### src/rtl/min_max_tracker_pkg.sv
`default_nettype none
// ----------------------------------------------------------------
// mmt_pkg : shared types, defaults and helpers for min_max_tracker
// Revision 1.0
// ----------------------------------------------------------------
package mmt_pkg;

  localparam int WIDTH_DEFAULT = 4;
  localparam int CNT_W_DEFAULT = 4;

  typedef enum logic [1:0] {
    EMPTY = 2'd0,
    ACCUM = 2'd1,
    DONE  = 2'd2
  } state_e;

  // Returns {blocked, next}: next is cnt+1 unless cnt already equals max_v.
  function automatic logic [32:0] sat_inc(input logic [31:0] cnt, input logic [31:0] max_v);
    if (cnt == max_v) return {1'b1, cnt};
    return {1'b0, cnt + 32'd1};
  endfunction

endpackage
`default_nettype wire

### src/rtl/min_max_tracker_if.sv
`default_nettype none
// ----------------------------------------------------------------
// min_max_tracker_if : sample-in and result-out handshakes
// Revision 1.0
// ----------------------------------------------------------------
interface min_max_tracker_if
  import mmt_pkg::*;
#(
  parameter int WIDTH = WIDTH_DEFAULT,
  parameter int CNT_W = CNT_W_DEFAULT
);
  logic             in_valid;
  logic             in_ready;
  logic [WIDTH-1:0] in_data;
  logic             in_last;
  logic             out_valid;
  logic             out_ready;
  logic [WIDTH-1:0] min_out;
  logic [WIDTH-1:0] max_out;
  logic [CNT_W-1:0] count_out;
  logic             cnt_sat;

  modport master (
    output in_valid, in_data, in_last, out_ready,
    input  in_ready, out_valid, min_out, max_out, count_out, cnt_sat
  );

  modport slave (
    input  in_valid, in_data, in_last, out_ready,
    output in_ready, out_valid, min_out, max_out, count_out, cnt_sat
  );
endinterface
`default_nettype wire

### src/rtl/min_max_tracker_cmp_flags.sv
`default_nettype none
// ----------------------------------------------------------------
// cmp_flags : signed less/eq/greater built like the ALU comparator
// Revision 1.0
// ----------------------------------------------------------------
module cmp_flags
  import mmt_pkg::*;
#(
  parameter int WIDTH = WIDTH_DEFAULT
) (
  input  logic [WIDTH-1:0] a_i,
  input  logic [WIDTH-1:0] b_i,
  output logic             less_o,
  output logic             eq_o,
  output logic             greater_o
);
  logic [WIDTH-1:0] w_nb;
  logic [WIDTH-1:0] w_xor;
  logic             w_carry;

  assign w_nb  = ~b_i;
  assign w_xor = a_i ^ b_i;

  // Carry chain of a + ~b + 1; only the carry-out is needed.
  always_comb begin
    w_carry = 1'b1;
    for (int k = 0; k < WIDTH; k++) begin
      w_carry = (a_i[k] & w_nb[k]) | (w_carry & (a_i[k] ^ w_nb[k]));
    end
  end

  assign eq_o      = (w_xor == '0);
  assign less_o    = (a_i[WIDTH-1] != b_i[WIDTH-1]) ? a_i[WIDTH-1] : ~w_carry;
  assign greater_o = ~(less_o | eq_o);
endmodule
`default_nettype wire

### src/rtl/min_max_tracker.sv
`default_nettype none
// ----------------------------------------------------------------
// min_max_tracker : streaming signed min/max/count over one frame
// Revision 1.0
// ----------------------------------------------------------------
module min_max_tracker
  import mmt_pkg::*;
#(
  parameter int WIDTH = WIDTH_DEFAULT,
  parameter int CNT_W = CNT_W_DEFAULT
) (
  input  logic               clk,
  input  logic               rst_n,
  min_max_tracker_if.slave   bus
);
  state_e           state_q, state_d;
  logic [WIDTH-1:0] min_q, min_d;
  logic [WIDTH-1:0] max_q, max_d;
  logic [CNT_W-1:0] cnt_q, cnt_d;
  logic             sat_q, sat_d;

  logic             w_in_ready;
  logic             w_out_valid;
  logic             w_accept;
  logic             w_min_less, w_min_eq, w_min_gt;
  logic             w_max_less, w_max_eq, w_max_gt;
  logic [32:0]      w_inc;
  logic             w_unused;

  cmp_flags #(.WIDTH(WIDTH)) u_cmp_min (
    .a_i(bus.in_data), .b_i(min_q),
    .less_o(w_min_less), .eq_o(w_min_eq), .greater_o(w_min_gt)
  );

  cmp_flags #(.WIDTH(WIDTH)) u_cmp_max (
    .a_i(bus.in_data), .b_i(max_q),
    .less_o(w_max_less), .eq_o(w_max_eq), .greater_o(w_max_gt)
  );

  assign w_inc    = sat_inc(32'(cnt_q), 32'((64'd1 << CNT_W) - 64'd1));
  assign w_unused = ^{w_inc[31:CNT_W], w_min_eq, w_min_gt, w_max_eq, w_max_less};
  assign w_accept = bus.in_valid & w_in_ready;

  always_ff @(posedge clk or negedge rst_n) begin
    if (!rst_n) begin
      state_q <= EMPTY;
      min_q   <= '0;
      max_q   <= '0;
      cnt_q   <= '0;
      sat_q   <= 1'b0;
    end else begin
      state_q <= state_d;
      min_q   <= min_d;
      max_q   <= max_d;
      cnt_q   <= cnt_d;
      sat_q   <= sat_d;
    end
  end

  always_comb begin
    state_d = state_q;
    case (state_q)
      EMPTY:   if (w_accept) state_d = bus.in_last ? DONE : ACCUM;
      ACCUM:   if (w_accept && bus.in_last) state_d = DONE;
      DONE:    if (bus.out_ready) state_d = EMPTY;
      default: state_d = EMPTY;
    endcase
  end

  // in_ready is gated by rst_n so it reads 0 throughout reset.
  always_comb begin
    w_in_ready  = rst_n & (state_q != DONE);
    w_out_valid = (state_q == DONE);
  end

  always_comb begin
    min_d = min_q;
    max_d = max_q;
    cnt_d = cnt_q;
    sat_d = sat_q;
    if (w_accept && state_q == EMPTY) begin
      min_d = bus.in_data;
      max_d = bus.in_data;
      cnt_d = CNT_W'(1);
      sat_d = 1'b0;
    end else if (w_accept && state_q == ACCUM) begin
      if (w_min_less) min_d = bus.in_data;
      if (w_max_gt)   max_d = bus.in_data;
      cnt_d = w_inc[CNT_W-1:0];
      sat_d = sat_q | w_inc[32];
    end else if (w_out_valid && bus.out_ready) begin
      cnt_d = '0;
      sat_d = 1'b0;
    end
  end

  assign bus.in_ready  = w_in_ready;
  assign bus.out_valid = w_out_valid;
  assign bus.min_out   = min_q;
  assign bus.max_out   = max_q;
  assign bus.count_out = cnt_q;
  assign bus.cnt_sat   = sat_q;
endmodule
`default_nettype wire

### src/flat_wrapper.sv
// flat-port wrapper written by rule: the top's interface ports become plain ports
module min_max_tracker_flat import mmt_pkg::*;
#(
  parameter int WIDTH = WIDTH_DEFAULT,
  parameter int CNT_W = CNT_W_DEFAULT
)
  (clk, rst_n, bus_in_valid, bus_in_data, bus_in_last, bus_out_ready, bus_in_ready, bus_out_valid, bus_min_out, bus_max_out, bus_count_out, bus_cnt_sat);
  min_max_tracker_if #(.WIDTH(WIDTH), .CNT_W(CNT_W)) bus_i ();
  input  logic clk;
  input  logic rst_n;
  input wire logic [$bits(bus_i.in_valid)-1:0] bus_in_valid;
  input wire logic [$bits(bus_i.in_data)-1:0] bus_in_data;
  input wire logic [$bits(bus_i.in_last)-1:0] bus_in_last;
  input wire logic [$bits(bus_i.out_ready)-1:0] bus_out_ready;
  output wire logic [$bits(bus_i.in_ready)-1:0] bus_in_ready;
  output wire logic [$bits(bus_i.out_valid)-1:0] bus_out_valid;
  output wire logic [$bits(bus_i.min_out)-1:0] bus_min_out;
  output wire logic [$bits(bus_i.max_out)-1:0] bus_max_out;
  output wire logic [$bits(bus_i.count_out)-1:0] bus_count_out;
  output wire logic [$bits(bus_i.cnt_sat)-1:0] bus_cnt_sat;
  assign bus_i.in_valid = bus_in_valid;
  assign bus_i.in_data = bus_in_data;
  assign bus_i.in_last = bus_in_last;
  assign bus_i.out_ready = bus_out_ready;
  assign bus_in_ready = bus_i.in_ready;
  assign bus_out_valid = bus_i.out_valid;
  assign bus_min_out = bus_i.min_out;
  assign bus_max_out = bus_i.max_out;
  assign bus_count_out = bus_i.count_out;
  assign bus_cnt_sat = bus_i.cnt_sat;
  min_max_tracker #(.WIDTH(WIDTH), .CNT_W(CNT_W)) u_core (.clk(clk), .rst_n(rst_n), .bus(bus_i));
endmodule
### config.mk
export PLATFORM = ihp-sg13g2
export DESIGN_NAME = min_max_tracker_flat
export DESIGN_NICKNAME = d
export VERILOG_FILES = /design/src/rtl/min_max_tracker_pkg.sv /design/src/rtl/min_max_tracker_if.sv /design/src/rtl/min_max_tracker_cmp_flags.sv /design/src/rtl/min_max_tracker.sv /design/src/flat_wrapper.sv
export SDC_FILE = /design/constraint.sdc
export NUM_CORES = 1
export LEC_CHECK = 0
export ABC_AREA = 1
export CAP_MARGIN = 30
export CORE_MARGIN = 20
export CORE_UTILIZATION = 30
export CTS_CLUSTER_SIZE = 8
export DETAILED_ROUTE_END_ITERATION = 8
export DONT_BUFFER_PORTS = 1
export GPL_TIMING_DRIVEN = 0
export PLACE_DENSITY = 0.53
export SYNTH_ARGS = -nofsm -noshare
export SYNTH_HDL_FRONTEND = slang
export SYNTH_HIERARCHICAL = 1
export SYNTH_SLANG_ARGS = --single-unit
export TNS_END_PERCENT = 10
### constraint.sdc
create_clock -name clk -period 0.86 [get_ports clk]
set_input_delay 0.172 -clock clk [delete_from_list [all_inputs] [get_ports clk]]
set_output_delay 0.172 -clock clk [all_outputs]
set_load 0.01 [all_outputs]
# Word-level counts from Yosys, hierarchy flattened
# Index checks and enable logic that the tools add are counted.
[op_classes] n_addsub=1 multipliers=0 n_div=0 magnitude_cmp=0 n_eq_ne=11 n_shift=0 n_mux=22 n_bitwise=39 n_reduce_logical=13
[ops] cell="two-way mux 33 bit" n=2
[ops] cell="two-way mux 4 bit" n=9
[ops] cell="AND 1 bit" n=16
[ops] cell="bitwise OR 1 bit" n=10
[ops] cell="two-way mux 2 bit" n=4
[ops] cell="inverter 4 bit" n=2
[ops] cell="XOR 1 bit" n=8
[ops] cell="two-way mux 1 bit" n=6
[ops] cell="!= test 2 x 1 -> 1 bit (second input constant)" n=3
[ops] cell="case mux 2 bit (3 select lines)" n=1
[ops] cell="AND reduction 2 bit" n=3
[ops] cell="adder 4 x 1 -> 5 bit (second input constant)" n=1
[ops] cell="equality test 4 bit (second input constant)" n=1
[ops] cell="logical AND 1 bit" n=4
[ops] cell="logical NOT 4 bit" n=1
[ops] cell="!= test 2 bit (second input constant)" n=2
[ops] cell="!= test 4 bit (second input constant)" n=1
[ops] cell="nonzero test 2 bit" n=2
[ops] cell="XOR 4 bit" n=1
[ops] cell="AND reduction 3 bit" n=1
[ops] cell="nonzero test 3 bit" n=1
[ops] cell="equality test 2 x 1 -> 1 bit (second input constant)" n=1
[ops] cell="equality test 2 bit (second input constant)" n=1
[ops] cell="logical NOT 2 bit" n=1
[ops] cell="other kinds (2)" n=4
[word_totals] regBits=15 latch_bits=0 ramBits=0 rom_bits=0 input_bits=9 out_inout_bits=15 wordCells=91 mem_count=0

# Depth between registers and ports, before layout
# Gate-level depths: netlist of run 1.
[depth] word_depth=15 ltp_mapped=10 depth_no_buf=9

# By module
# The synthesis of run 1 kept the hierarchy.
[by_module_without_submodules] module="min_max_tracker" instances=1 cells_each=78 area_per_inst_um2=1262.8 seq_area_each_um2=734.8
[by_module_without_submodules] module="cmp_flags" instances=2 cells_each=28 area_per_inst_um2=230.4 seq_area_each_um2=0.0

# Worst setup path before layout of run 1
# Ideal clock, no wire load.
[synth_timing] path_kind="flip-flop to flip-flop" startpoint="register u_core.max_q[1] (netlist: u_core/bus.max_out[1])" endpoint="register u_core.max_q[1] (netlist: u_core/bus.max_out[1])" setup_time_ns=0.127 t_arrival_ns=0.793 required_time_ns=0.733 path_slack_ns=-0.059 path_stages_with_launch=10 synth_period_minus_slack_ns=0.919 cell_sequence="dfrbpq_1 > nor2_2 > nor2_2 > nand2_1 > nand2_1 > a21oi_2 > o21ai_1 > buf_4 > nand2_1 > o21ai_1"
[synth_between] elab_chain_len=13 elab_cells_between_ends=16
[synth_lines] element="start, declared" line="min_max_tracker.sv:18" text="logic [WIDTH-1:0] max_q, max_d;"
[synth_lines] element="start signal, assigned" line="min_max_tracker.sv:54" text="max_q <= max_d;"
[synth_lines] element="inverter 4 bit" line="min_max_tracker_cmp_flags.sv:21" text="assign w_nb = ~b_i;"
[synth_lines] element="XOR 1 bit" line="min_max_tracker_cmp_flags.sv:28" text="w_carry = (a_i[k] & w_nb[k]) | (w_carry & (a_i[k] ^ w_nb[k]));"
[synth_lines] element="AND 1 bit" line="min_max_tracker_cmp_flags.sv:28"
[synth_lines] element="bitwise OR 1 bit" line="min_max_tracker_cmp_flags.sv:28"
[synth_lines] element="AND 1 bit" line="min_max_tracker_cmp_flags.sv:28"
[synth_lines] element="bitwise OR 1 bit" line="min_max_tracker_cmp_flags.sv:28"
[synth_lines] element="AND 1 bit" line="min_max_tracker_cmp_flags.sv:28"
[synth_lines] element="bitwise OR 1 bit" line="min_max_tracker_cmp_flags.sv:28"
[synth_lines] element="inverter 1 bit" line="min_max_tracker_cmp_flags.sv:33" text="assign less_o = (a_i[WIDTH-1] != b_i[WIDTH-1]) ? a_i[WIDTH-1] : ~w_carry;"
[synth_lines] element="two-way mux 1 bit" line="min_max_tracker_cmp_flags.sv:33"
[synth_lines] element="bitwise OR 1 bit *" line="min_max_tracker_cmp_flags.sv:34" text="assign greater_o = ~(less_o | eq_o);"
[synth_lines] element="!= test 2 x 1 -> 1 bit (no source line) *"
[synth_lines] element="AND reduction 2 bit (no source line) *"
# Mark *: on every way between the ends. The rest lies on a longest branch, timed or not.
# A chain may end at the register's enable or synchronous reset.

# Worst setup path after layout of run 1
[layout_timing] startpoint="register u_core.max_q[2] (netlist: u_core/bus.max_out[2])" endpoint="register u_core.max_q[3] (netlist: u_core/bus.max_out[3])"
[layout_between] elab_cells_between_ends=14
[layout_rtl] element="XOR 4 bit" line="min_max_tracker_cmp_flags.sv:22" text="assign w_xor = a_i ^ b_i;"
[layout_rtl] element="logical NOT 4 bit" line="min_max_tracker_cmp_flags.sv:32" text="assign eq_o = (w_xor == '0);"
[layout_rtl] element="net u_core.w_max_eq" line="min_max_tracker.sv:26" text="logic w_max_less, w_max_eq, w_max_gt;"
[layout_rtl] element="bitwise OR 1 bit" line="min_max_tracker_cmp_flags.sv:34"
[layout_rtl] element="!= test 2 x 1 -> 1 bit (no source line)"
[layout_rtl] element="AND reduction 2 bit (no source line)"
# The timed path passes the listed nets, and every way through them passes these cells.

==> results of run 1 <==
==> final cells by class <==
cell class                 instances  share of cell area
buffer                             2              0.0165
clock buffer                       7              0.0494
sequential                        15               0.428
multi-input combinational         82               0.420
inverter                          22              0.0833
clock inverter                     1             0.00309
==> worst max path at each step <==
stage	to	cells after the start	slack, ns
2_1_floorplan	u_core/bus.max_out[0]	9	-0.02
3_3_place_gp	u_core/bus.max_out[3]	9	-0.09
3_5_place_dp	u_core/bus.max_out[2]	9	-0.12
4_1_cts	u_core/bus.max_out[2]	9	-0.13
5_1_grt	u_core/bus.max_out[2]	9	-0.22
6_report	u_core/bus.max_out[3]	9	-0.14
==> cell usage in the layout, fill, tap and decap left out, types with 2 or more instances in the layout <==
cell type / count
sg13g2_a21oi_1: 3
sg13g2_buf_1: 2
sg13g2_buf_4: 7
sg13g2_dfrbpq_1: 4
sg13g2_dfrbpq_2: 11
sg13g2_inv_1: 14
sg13g2_inv_2: 8
sg13g2_nand2_1: 27
sg13g2_nand2_2: 8
sg13g2_nand2b_1: 2
sg13g2_nand3_1: 2
sg13g2_nor2_1: 6
sg13g2_nor2_2: 10
sg13g2_nor2b_1: 5
sg13g2_nor2b_2: 2
sg13g2_o21ai_1: 13
==> power by group <==
group / internal [mW] / switching, mW
registers: 1.19 / 0.159
clock network: 0.243 / 0.185
logic: 0.173 / 0.194
==> stage by stage <==
stage | area, sq um | instances | utilization | worst slack (ns) | total power [mW]
3_3_place_gp | 1620 | 121 | 0.327 | -0.0948 | 1.67
4_1_cts | 1720 | 129 | 0.346 | -0.134 | 2.12
5_1_grt | 1760 | 129 | 0.355 | -0.215 | 2.26
3_5_place_dp | 1620 | 121 | 0.327 | -0.117 | 1.69
6_report | 1760 | 129 | 0.355 | -0.138 | 2.14
2_1_floorplan | 1620 | 121 | - | -0.0201 | 1.59
==> per-layer routing <==
metal / wire, um / vias up / track usage
Metal1: - / 393 / -
Metal2: 1510 / 285 / 0.0818
Metal3: 1400 / 6 / 0.0595
Metal4: 14 / 0 / 0
Metal5: 0 / - / 0
==> timing repair <==
action                                  in CTS  in global routing
gates resized for setup                      1                 16
endpoints found under the setup margin      12                 14
setup buffers                                0                  0
gates cloned                                 0                  0
pin swaps                                    1                  6
==> state kept, by name, indices dropped and copies added (netlist names) <==
signal                flops
u_core/bus.max_out        4
u_core/bus.min_out        4
u_core/state_q            2
u_core/bus.cnt_sat        1
u_core/bus.count_out      4
==> impl_table.tex, run 1 <==
\begin{tabular}{lr}
\hline
Metric & Value \\
\hline
\multicolumn{2}{l}{\textbf{Routing}} \\
\quad Drt initial violations & 36 \\
\quad Routed wire length per instance & 22.7 um \\
\quad Total via count in the routed design & 684 \\
\quad Number of nets with antenna violations after routing & 0 \\
\quad Routed vias/inst & $\sim$5.3 \\
\quad DRC violations left & 0 \\
\quad Length of the first detailed-routing pass in iterations & 4 \\
\quad Final wirelength & 2.93 mm \\
\multicolumn{2}{l}{\textbf{Worst hold path}} \\
\quad Class of the tightest hold or removal check & input port to register \\
\quad Worst hold start & bus\_out\_ready \\
\quad Worst Hold Path EP & u\_core/state\_q[1] \\
\quad Number of cells on the worst hold path & 1 \\
\multicolumn{2}{l}{\textbf{Timing}} \\
\quad Setup tns final & -0.641 ns \\
\quad Worst-Margin Slew & 0.179 ns \\
\quad Maximum frequency from static timing analysis & $\sim$1.0 GHz \\
\quad Final worst slack & -0.138 ns \\
\quad Max-slew headroom & 0.928 \\
\quad Worst-case hold slack & 0.0705 ns \\
\quad Part of the cycle the worst path needs & 1.16 \\
\quad Final Hold Vio Count & 0 \\
\quad Setup Viol. Count Final & 8 \\
\quad Unrepaired setup endpoints after global routing & yes \\
\quad Crit path time final & 0.998 ns \\
\quad Pins over their fanout limit & 0 \\
\quad Largest clock skew in the final design & 0.00434 ns \\
\quad Max Transition Viols Final & 0 \\
\multicolumn{2}{l}{\textbf{Critical path}} \\
\quad Max stage delay cell, worst path & sg13g2\_dfrbpq\_2 \\
\quad Arrival time at the worst endpoint & 1.05 ns \\
\quad Critical path capture point type & register \\
\quad Minimum setup slack among reg-to-reg paths & -0.14 ns \\
\quad Crit Path Max Fanout & 8 \\
\quad Reg-to-reg critical path endpoint & u\_core/bus.max\_out[3] \\
\quad Critical path launch point & u\_core/bus.max\_out[2] \\
\quad Number of cells on the worst reg-to-reg path & 9 \\
\quad Crit Path Category & register to register \\
\quad Top Family by Delay on Critical Path & simple AND/OR/NAND/NOR gates \\
\quad Critical path startpoint category & register \\
\quad Largest stage delay, worst path & between 0.2 and 0.25 ns \\
\quad Worst Path Required & slightly above 0.9 ns \\
\quad Buffering stage count on the worst path with inverters included & 1 \\
\quad Series of cell instances along the critical path & nor2b\_2 -> nor2\_2 -> nand2\_2 -> nor2\_2 -> a21oi\_2 -> o21ai\_1 -> buf\_4 -> nand2\_1 -> o21ai\_1 \\
\quad Worst reg2reg startpoint & u\_core/bus.max\_out[2] \\
\multicolumn{2}{l}{\textbf{GRT}} \\
\quad Number of antenna violations at the first check in global routing & 0 \\
\quad Global router's overall resource usage & 0.0347 \\
\quad Maximum number of pins on one net before global-route repair & 19 \\
\quad Global-route wire length before repair & around 4.5 mm \\
\quad Leftover overflow at the end of global routing & 0 \\
\quad Number of global-route vias before repair & 694 \\
\multicolumn{2}{l}{\textbf{Floorplanning}} \\
\quad Die span in x & 113 um \\
\quad Starting density of the core & 0.325 \\
\quad Core Box Area & 4960 sq um \\
\quad Die ar. & around 13,000 sq um \\
\quad Vertical die dimension & between 100 and 150 um \\
\quad Number of placement rows & 18 \\
\quad Top Ports & 24 \\
\quad Count of inserted tapcells & 0 \\
\multicolumn{2}{l}{\textbf{Cells and area}} \\
\quad Area taken by flip-flops and latches & 755 sq um \\
\quad Layout Area Growth over Synthesis & 9.21\% \\
\quad Final Net Count & 137 \\
\quad Multi-input logic area & between 700 and 800 sq um \\
\quad Diode insertion count for antenna repair & 0 \\
\quad \# fillers & 333 \\
\quad Fraction of final layout cells with drive strength greater than 1 & 0.380 \\
\multicolumn{2}{l}{\textbf{CTS}} \\
\quad Count of H-tree levels built during CTS & 2 \\
\quad Number of buffers created by CTS & 5 \\
\quad Reg clk slew, reported paths & around 0.040 ns \\
\quad Clock latency at the later pin of the worst-skew pair & 0.18 ns \\
\quad Number of clock sinks & 15 \\
\quad TritonCTS clock tree & done \\
\quad Hold-fix buffer count after cts & 0 \\
\quad Root Driver & sg13g2\_buf\_4 \\
\quad Clock Tree Buf Depth & 2 \\
\multicolumn{2}{l}{\textbf{Outcome}} \\
\quad Violations in the final reports & setup timing \\
\quad Outcome & finished with violations \\
\multicolumn{2}{l}{\textbf{Synth}} \\
\quad Number of nets in the synthesized netlist & 130 \\
\quad Cell count after synthesis & 121 \\
\quad Avg Inst Size Synth & 13.3 sq um \\
\quad YS warnings & 6 \\
\quad Combined area of all synthesized cells & between 1500 and 2000 sq um \\
\multicolumn{2}{l}{\textbf{Placement}} \\
\quad Half-perimeter wire length of the detailed placement result & 2.33 mm \\
\quad Placer congestion estimate & between 0.5 and 0.6 \\
\quad PortBufs & 0 \\
\multicolumn{2}{l}{\textbf{Pwr}} \\
\quad Leakage Power & 207 nW \\
\quad Power per cell area & 1210 nW/um\^{}2 \\
\quad Worst ir drop on vdd & slightly above 5 mV \\
\multicolumn{2}{l}{\textbf{Run}} \\
\quad Max-capacitance violation count & 0 \\
\hline
\end{tabular}
Power figures use the tool's default switching activity.
==> run 2: changes to the inputs <==
--- a/config.mk
+++ b/config.mk
@@ -7,13 +7,13 @@
 export LEC_CHECK = 0
 export ABC_AREA = 1
 export CAP_MARGIN = 30
-export CORE_MARGIN = 20
-export CORE_UTILIZATION = 30
+export CORE_AREA = 20 20 83 86
 export CTS_CLUSTER_SIZE = 8
 export DETAILED_ROUTE_END_ITERATION = 8
+export DIE_AREA = 0 0 103 106
 export DONT_BUFFER_PORTS = 1
 export GPL_TIMING_DRIVEN = 0
-export PLACE_DENSITY = 0.53
+export PLACE_DENSITY = 0.7
 export SYNTH_ARGS = -nofsm -noshare
 export SYNTH_HDL_FRONTEND = slang
 export SYNTH_HIERARCHICAL = 1
==> run 2 against run 1 <==
  * The run still ends with setup timing unresolved
  * Final area decreased by 2.3%
  * Sequential cell count is the same
  * Final cell count is the same
  * Maximum frequency fell by 0.10%
  * Die area decreased by 15%
  * Sequential share of layout area rose by 0.78 points
  * Critical path type unchanged
  * Largest cell class unchanged
  * Highest routed layer unchanged
==> impl_table.tex, run 2 (same netlist as run 1, synthesis figures left out) <==
\begin{tabular}{lr}
\hline
Metric & Value \\
\hline
\multicolumn{2}{l}{\textbf{Cells and area}} \\
\quad Layout Area Growth over Synthesis & 6.74\% \\
\quad Diode insertion count for antenna repair & 0 (unchanged) \\
\quad \# fillers & 236 (-29\%) \\
\quad Most common cell after layout, fill and taps aside & sg13g2\_nand2\_1 \\
\quad Fraction of final layout cells with drive strength greater than 1 & 0.349 (-0.0310) \\
\quad Commonest non-fill, non-tap cells in the layout & sg13g2\_nand2\_1, sg13g2\_inv\_1, sg13g2\_o21ai\_1 \\
\quad Post-Route Utilization & 0.457 (+0.101) \\
\quad Cell Count, Final, Fillers Out & 129 (unchanged) \\
\quad Final Net Count & 137 (unchanged) \\
\multicolumn{2}{l}{\textbf{Routing}} \\
\quad Length of the first detailed-routing pass in iterations & 4 (unchanged) \\
\quad Routed vias/inst & 5.49 (+3.5\%) \\
\quad Final wirelength & 2.84 mm (-3.0\%) \\
\quad Total via count in the routed design & 708 (+3.5\%) \\
\quad Routed wire length per instance & 22.0 um (-3.0\%) \\
\quad DRC violations left & 0 (unchanged) \\
\quad Number of nets with antenna violations after routing & 0 (unchanged) \\
\quad Drt initial violations & 24 (-33\%) \\
\multicolumn{2}{l}{\textbf{Floorplanning}} \\
\quad Die ar. & 10,900 sq um (-15\%) \\
\quad Die span in x & 103 um (-9.1\%) \\
\quad Core Box Area & 3770 sq um (-24\%) \\
\quad Vertical die dimension & 106 um (-6.5\%) \\
\quad Count of inserted tapcells & 0 (unchanged) \\
\quad Number of placement rows & 16 (-2) \\
\quad Top Ports & 24 (unchanged) \\
\quad Starting density of the core & 0.428 (+0.103) \\
\multicolumn{2}{l}{\textbf{Critical path}} \\
\quad Worst Path Required & 0.91 ns (about the same) \\
\quad Top Family by Delay on Critical Path & simple AND/OR/NAND/NOR gates \\
\quad Arrival time at the worst endpoint & 1.05 ns (about the same) \\
\quad Buffering stage count on the worst path with inverters included & 1 (unchanged) \\
\quad Crit Path Category & register to register \\
\quad Max stage delay cell, worst path & sg13g2\_dfrbpq\_2 \\
\quad Largest stage delay, worst path & 0.22 ns (about the same) \\
\quad Critical path startpoint category & register \\
\quad Critical path capture point type & register \\
\quad Crit Path Max Fanout & 8 (unchanged) \\
\quad Series of cell instances along the critical path & nor2b\_2 -> nor2\_2 -> nand2\_2 -> nor2\_2 -> a21oi\_2 -> o21ai\_1 -> buf\_4 -> nand2\_1 -> o21ai\_1 \\
\multicolumn{2}{l}{\textbf{CTS}} \\
\quad Clock Tree Buf Depth & 2 (unchanged) \\
\quad TritonCTS clock tree & done \\
\quad Reg clk slew, reported paths & 0.05 ns (about the same) \\
\quad Count of H-tree levels built during CTS & 2 (unchanged) \\
\quad Clock latency at the later pin of the worst-skew pair & 0.19 ns (about the same) \\
\quad Root Driver & sg13g2\_buf\_2 \\
\quad Number of buffers created by CTS & 5 (unchanged) \\
\quad Hold-fix buffer count after cts & 0 (unchanged) \\
\quad Number of clock sinks & 15 (unchanged) \\
\multicolumn{2}{l}{\textbf{Timing}} \\
\quad Worst-Margin Slew & 0.176 ns (-0.00326 ns) \\
\quad Part of the cycle the worst path needs & 1.16 (+0.00121) \\
\quad Final worst slack & -0.139 ns (-0.00104 ns) \\
\quad Crit path time final & 0.999 ns (+0.00104 ns) \\
\quad Maximum frequency from static timing analysis & 1.00 GHz (-0.10\%) \\
\quad Largest clock skew in the final design & 0.00766 ns (+0.00331 ns) \\
\quad Setup tns final & -0.832 ns (-0.191 ns) \\
\quad Worst-case hold slack & 0.0677 ns (-0.00274 ns) \\
\quad Setup Viol. Count Final & 8 (unchanged) \\
\quad Final Hold Vio Count & 0 (unchanged) \\
\quad Unrepaired setup endpoints after global routing & yes \\
\quad Max-slew headroom & 0.930 (+0.00130) \\
\quad Max Transition Viols Final & 0 (unchanged) \\
\quad Pins over their fanout limit & 0 (unchanged) \\
\multicolumn{2}{l}{\textbf{GRT}} \\
\quad Leftover overflow at the end of global routing & 0 (unchanged) \\
\quad Global-route wire length before repair & 4.56 mm (+0.46\%) \\
\quad Maximum number of pins on one net before global-route repair & 19 (unchanged) \\
\quad Number of global-route vias before repair & 707 (+1.9\%) \\
\quad Global router's overall resource usage & 0.0406 (+0.00589) \\
\quad Number of antenna violations at the first check in global routing & 0 (unchanged) \\
\multicolumn{2}{l}{\textbf{Outcome}} \\
\quad Violations in the final reports & setup timing \\
\quad Outcome & finished with violations \\
\multicolumn{2}{l}{\textbf{Run}} \\
\quad Max-capacitance violation count & 0 (unchanged) \\
\multicolumn{2}{l}{\textbf{Pwr}} \\
\quad Worst ir drop on vdd & 15.9 mV (+210\%) \\
\quad Power per cell area & 1170 nW/um\^{}2 (-3.6\%) \\
\quad Leakage Power & 135 nW (-35\%) \\
\multicolumn{2}{l}{\textbf{Placement}} \\
\quad Half-perimeter wire length of the detailed placement result & 2.25 mm (-3.4\%) \\
\quad PortBufs & 0 (unchanged) \\
\quad Number of placed instances, taps included & 121 (unchanged) \\
\quad Placer congestion estimate & 0.547 (+3.8\%) \\
\multicolumn{2}{l}{\textbf{Worst hold path}} \\
\quad Class of the tightest hold or removal check & input port to register \\
\hline
\end{tabular}
## run 2: layout make-up
cell class	instances	area, sq um	area share
clock buffer	7	59.9	0.0347
multi-input combinational	82	729	0.423
sequential	15	751	0.436
buffer	2	29.0	0.0168
inverter	22	149	0.0863
clock inverter	1	5.44	0.00316
## run 2: repair_timing
| action | 4_1_cts | 5_1_grt |
|---|---|---|
| pin swaps | 1 | 3 |
| setup endpoints to repair | 12 | 14 |
| endpoints found under the hold margin | 0 | 0 |
| setup buffers | 0 | 0 |
| gates resized for setup | 3 | 10 |
## run 2: per-layer routing
layer	GRT usage	up-vias	wire length, um
Metal1	-	392	-
Metal2	0.104	310	1530
Metal3	0.0642	6	1290
Metal4	0	0	13
Metal5	0	-	0
## run 2: through the flow
step	setup WS, ns	total power, mW	instance area (sq um)
after floorplan	-0.0201	1.59	1620
after global placement	-0.0859	1.67	1620
after detailed placement	-0.113	1.69	1620
after CTS	-0.137	2.01	1700
after global routing	-0.218	2.13	1720
final	-0.139	2.02	1720
## run 2: power by group
group	total (mW)	internal [mW]	switching, mW
clock network	0.313	0.144	0.169
logic	0.371	0.171	0.200
registers	1.33	1.18	0.155
total	2.02	1.49	0.524
## run 2: worst paths after layout
| path | startpoint | end | slack, ns | cells past startpoint |
|---|---|---|---|---|
| min | bus_out_ready | u_core/state_q[1] | 0.07 | 1 |
| max in group asynchronous | rst_n | u_core/bus.min_out[3] | 0.75 | 0 |
| max | u_core/bus.max_out[1] | u_core/bus.max_out[3] | -0.14 | 9 |
| min in group asynchronous | rst_n | u_core/bus.count_out[3] | 0.08 | 0 |
| min reg2reg | u_core/state_q[0] | u_core/state_q[0] | 0.32 | 2 |
| max reg2reg | u_core/bus.max_out[1] | u_core/bus.max_out[3] | -0.14 | 9 |
==> run 3: changes to the inputs <==
--- a/config.mk
+++ b/config.mk
@@ -7,10 +7,10 @@
 export LEC_CHECK = 0
 export ABC_AREA = 1
 export CAP_MARGIN = 30
-export CORE_AREA = 20 20 83 86
+export CORE_AREA = 18 18 81 84
 export CTS_CLUSTER_SIZE = 8
 export DETAILED_ROUTE_END_ITERATION = 8
-export DIE_AREA = 0 0 103 106
+export DIE_AREA = 0 0 99 102
 export DONT_BUFFER_PORTS = 1
 export GPL_TIMING_DRIVEN = 0
 export PLACE_DENSITY = 0.7
==> run 3 against run 2 <==
  * The flow still finishes with violations (setup timing)
  * First-iteration DRC count is 58% higher
  * Clock skew is 0.0047 ns higher
  * Maximum frequency is 0.22% lower
  * Routed wire length is 4.0% higher
  * Register-to-register slack hardly changed
  * Sequential cell count stayed put
  * Final cell count stayed put
  * Sequential power hardly changed
  * Utilization is 2.1 points lower
==> impl_table.tex, run 3 (same netlist as run 1, synthesis figures left out) <==
\begin{tabular}{lr}
\hline
Metric & Value \\
\hline
\multicolumn{2}{l}{\textbf{Outcome}} \\
\quad Outcome & finished with violations \\
\quad Violations in the final reports & setup timing \\
\multicolumn{2}{l}{\textbf{CTS}} \\
\quad Reg clk slew, reported paths & 0.05 ns (about the same) \\
\quad Number of buffers created by CTS & 5 (unchanged) \\
\quad Number of setup buffers added after CTS & 0 (unchanged) \\
\quad Root Driver & sg13g2\_buf\_2 \\
\quad Hold-fix buffer count after cts & 0 (unchanged) \\
\quad Number of clock sinks & 15 (unchanged) \\
\quad Count of H-tree levels built during CTS & 2 (unchanged) \\
\quad Clock Tree Buf Depth & 2 (unchanged) \\
\quad Clock latency at the later pin of the worst-skew pair & 0.18 ns (about the same) \\
\quad TritonCTS clock tree & done \\
\multicolumn{2}{l}{\textbf{Critical path}} \\
\quad Crit Path Max Fanout & 8 (unchanged) \\
\quad Max stage delay cell, worst path & sg13g2\_dfrbpq\_2 \\
\quad Arrival time at the worst endpoint & 1.05 ns (about the same) \\
\quad Top Family by Delay on Critical Path & simple AND/OR/NAND/NOR gates \\
\quad Critical path startpoint category & register \\
\quad Largest stage delay, worst path & 0.22 ns (about the same) \\
\quad Buffering stage count on the worst path with inverters included & 1 (unchanged) \\
\quad Crit Path Category & register to register \\
\quad Worst Path Required & 0.91 ns (about the same) \\
\quad Series of cell instances along the critical path & nor2b\_1 -> nor2\_2 -> nand2\_2 -> nor2\_2 -> a21oi\_2 -> o21ai\_1 -> buf\_4 -> nand2\_1 -> o21ai\_1 \\
\quad Number of cells on the worst reg-to-reg path & 9 (unchanged) \\
\quad Depth of the critical timing path with buffers and inverters included & 9 (unchanged) \\
\quad Critical path capture point type & register \\
\multicolumn{2}{l}{\textbf{Pwr}} \\
\quad Leakage Power & 149 nW (+11\%) \\
\quad Worst ir drop on vdd & 14.1 mV (-11\%) \\
\quad Power per cell area & 1170 nW/um\^{}2 (-0.35\%) \\
\multicolumn{2}{l}{\textbf{GRT}} \\
\quad Number of antenna violations at the first check in global routing & 0 (unchanged) \\
\quad Maximum number of pins on one net before global-route repair & 19 (unchanged) \\
\quad Global-route wire length before repair & 4.72 mm (+3.6\%) \\
\quad Global router's overall resource usage & 0.0442 (+0.00367) \\
\quad Leftover overflow at the end of global routing & 0 (unchanged) \\
\quad Number of global-route vias before repair & 717 (+1.4\%) \\
\multicolumn{2}{l}{\textbf{Worst hold path}} \\
\quad Class of the tightest hold or removal check & input port to register \\
\quad Number of cells on the worst hold path & 1 (unchanged) \\
\multicolumn{2}{l}{\textbf{Timing}} \\
\quad Largest clock skew in the final design & 0.0124 ns (+0.00471 ns) \\
\quad Pins over their fanout limit & 0 (unchanged) \\
\quad Max-slew headroom & 0.919 (-0.0108) \\
\quad Setup Viol. Count Final & 8 (unchanged) \\
\quad Worst-Margin Slew & 0.203 ns (+0.0270 ns) \\
\quad Max Transition Viols Final & 0 (unchanged) \\
\quad Maximum frequency from static timing analysis & 0.999 GHz (-0.22\%) \\
\quad Worst-case hold slack & 0.0706 ns (+0.00292 ns) \\
\quad Final Hold Vio Count & 0 (unchanged) \\
\quad Final worst slack & -0.141 ns (-0.00220 ns) \\
\quad Part of the cycle the worst path needs & 1.16 (+0.00256) \\
\quad Unrepaired setup endpoints after global routing & yes \\
\quad Crit path time final & 1.00 ns (+0.00220 ns) \\
\multicolumn{2}{l}{\textbf{Floorplanning}} \\
\quad Die span in x & 99 um (-3.9\%) \\
\quad Starting density of the core & 0.403 (-0.0252) \\
\quad Die ar. & 10,100 sq um (-7.5\%) \\
\quad Count of inserted tapcells & 0 (unchanged) \\
\quad Top Ports & 24 (unchanged) \\
\quad Number of placement rows & 17 (+1) \\
\quad Vertical die dimension & 102 um (-3.8\%) \\
\quad Core Box Area & 4010 sq um (+6.2\%) \\
\multicolumn{2}{l}{\textbf{Cells and area}} \\
\quad Post-Route Utilization & 0.435 (-0.0214) \\
\quad Diode insertion count for antenna repair & 0 (unchanged) \\
\quad Post-route cell area & 1750 sq um (+1.3\%) \\
\quad Final Net Count & 137 (unchanged) \\
\quad Most common cell after layout, fill and taps aside & sg13g2\_nand2\_1 \\
\quad Layout Area Growth over Synthesis & 8.09\% \\
\quad Commonest non-fill, non-tap cells in the layout & sg13g2\_nand2\_1, sg13g2\_inv\_1, sg13g2\_o21ai\_1, sg13g2\_dfrbpq\_2, sg13g2\_nor2\_2 \\
\quad Cell Count, Final, Fillers Out & 129 (unchanged) \\
\quad Fraction of final layout cells with drive strength greater than 1 & 0.395 (+0.0465) \\
\multicolumn{2}{l}{\textbf{Run}} \\
\quad Max-capacitance violation count & 0 (unchanged) \\
\multicolumn{2}{l}{\textbf{Placement}} \\
\quad Half-perimeter wire length of the detailed placement result & 2.35 mm (+4.5\%) \\
\quad PortBufs & 0 (unchanged) \\
\quad Post-detailed-placement cell area & 1620 sq um (unchanged) \\
\quad Number of placed instances, taps included & 121 (unchanged) \\
\quad Placer congestion estimate & 0.541 (-0.99\%) \\
\multicolumn{2}{l}{\textbf{Routing}} \\
\quad Number of nets with antenna violations after routing & 0 (unchanged) \\
\quad Length of the first detailed-routing pass in iterations & 4 (unchanged) \\
\quad Final wirelength & 2.95 mm (+4.0\%) \\
\quad Drt initial violations & 38 (+58\%) \\
\quad Routed vias/inst & 5.61 (+2.3\%) \\
\quad DRC violations left & 0 (unchanged) \\
\quad Total via count in the routed design & 724 (+2.3\%) \\
\quad Routed wire length per instance & 22.9 um (+4.0\%) \\
\hline
\end{tabular}
[run 3: worst reg2reg max path: cells and delay by family (launching register included)]
| family | cells | stage delay [ns] |
|---|---|---|
| buffers and inverters | 1 | 0.14 |
| flip-flops | 1 | 0.22 |
| AO/OA/AOI/OAI | 3 | 0.17 |
| AND/OR/NAND/NOR | 5 | 0.35 |
[run 3: layout make-up]
cell class	count	area (sq um)
fillers	254	2260
multi-input cells	82	746
clock buffers	7	59.9
plain buffers	2	29.0
inverters	22	147
clock inverters	1	5.44
flip-flops and latches	15	758
[run 3: where the power goes]
part	internal (mW)	switching (mW)	total, mW
registers	1.19	0.162	1.35
logic	0.170	0.205	0.375
clock network	0.144	0.165	0.310
[run 3: worst paths after layout]
check,from,endpoint,slack (ns)
setup / recovery,u_core/bus.max_out[2],u_core/bus.max_out[1],-0.14
hold / removal,bus_out_ready,u_core/state_q[1],0.07
setup reg to reg,u_core/bus.max_out[2],u_core/bus.max_out[1],-0.14
hold reg to reg,u_core/state_q[0],u_core/state_q[0],0.32
max in group asynchronous,rst_n,u_core/bus.max_out[2],0.75
min in group asynchronous,rst_n,u_core/bus.count_out[2],0.08
[run 3: metal layers]
| layer | global-route usage | up-vias | routed length [um] |
|---|---|---|---|
| Metal5 | 0 | - | 0 |
| Metal4 | 0 | 0 | 21 |
| Metal3 | 0.0706 | 9 | 1300 |
| Metal2 | 0.110 | 325 | 1630 |
| Metal1 | - | 390 | - |
[run 3: per-stage QoR]
stage               total power [mW]  worst slack [ns]  TNS [ns]
global placement                1.67           -0.0818    -0.404
detailed placement              1.69            -0.119    -0.612
floorplan                       1.59           -0.0201   -0.0805
CTS                             2.02            -0.131    -0.686
finish                          2.03            -0.141    -0.635
global route                    2.15            -0.253     -1.51
[run 3: what timing repair did]
action,4_1_cts,5_1_grt
pin swaps,5,6
gates resized for setup,8,11
setup endpoints to repair,12,14
hold endpoints to repair,0,0
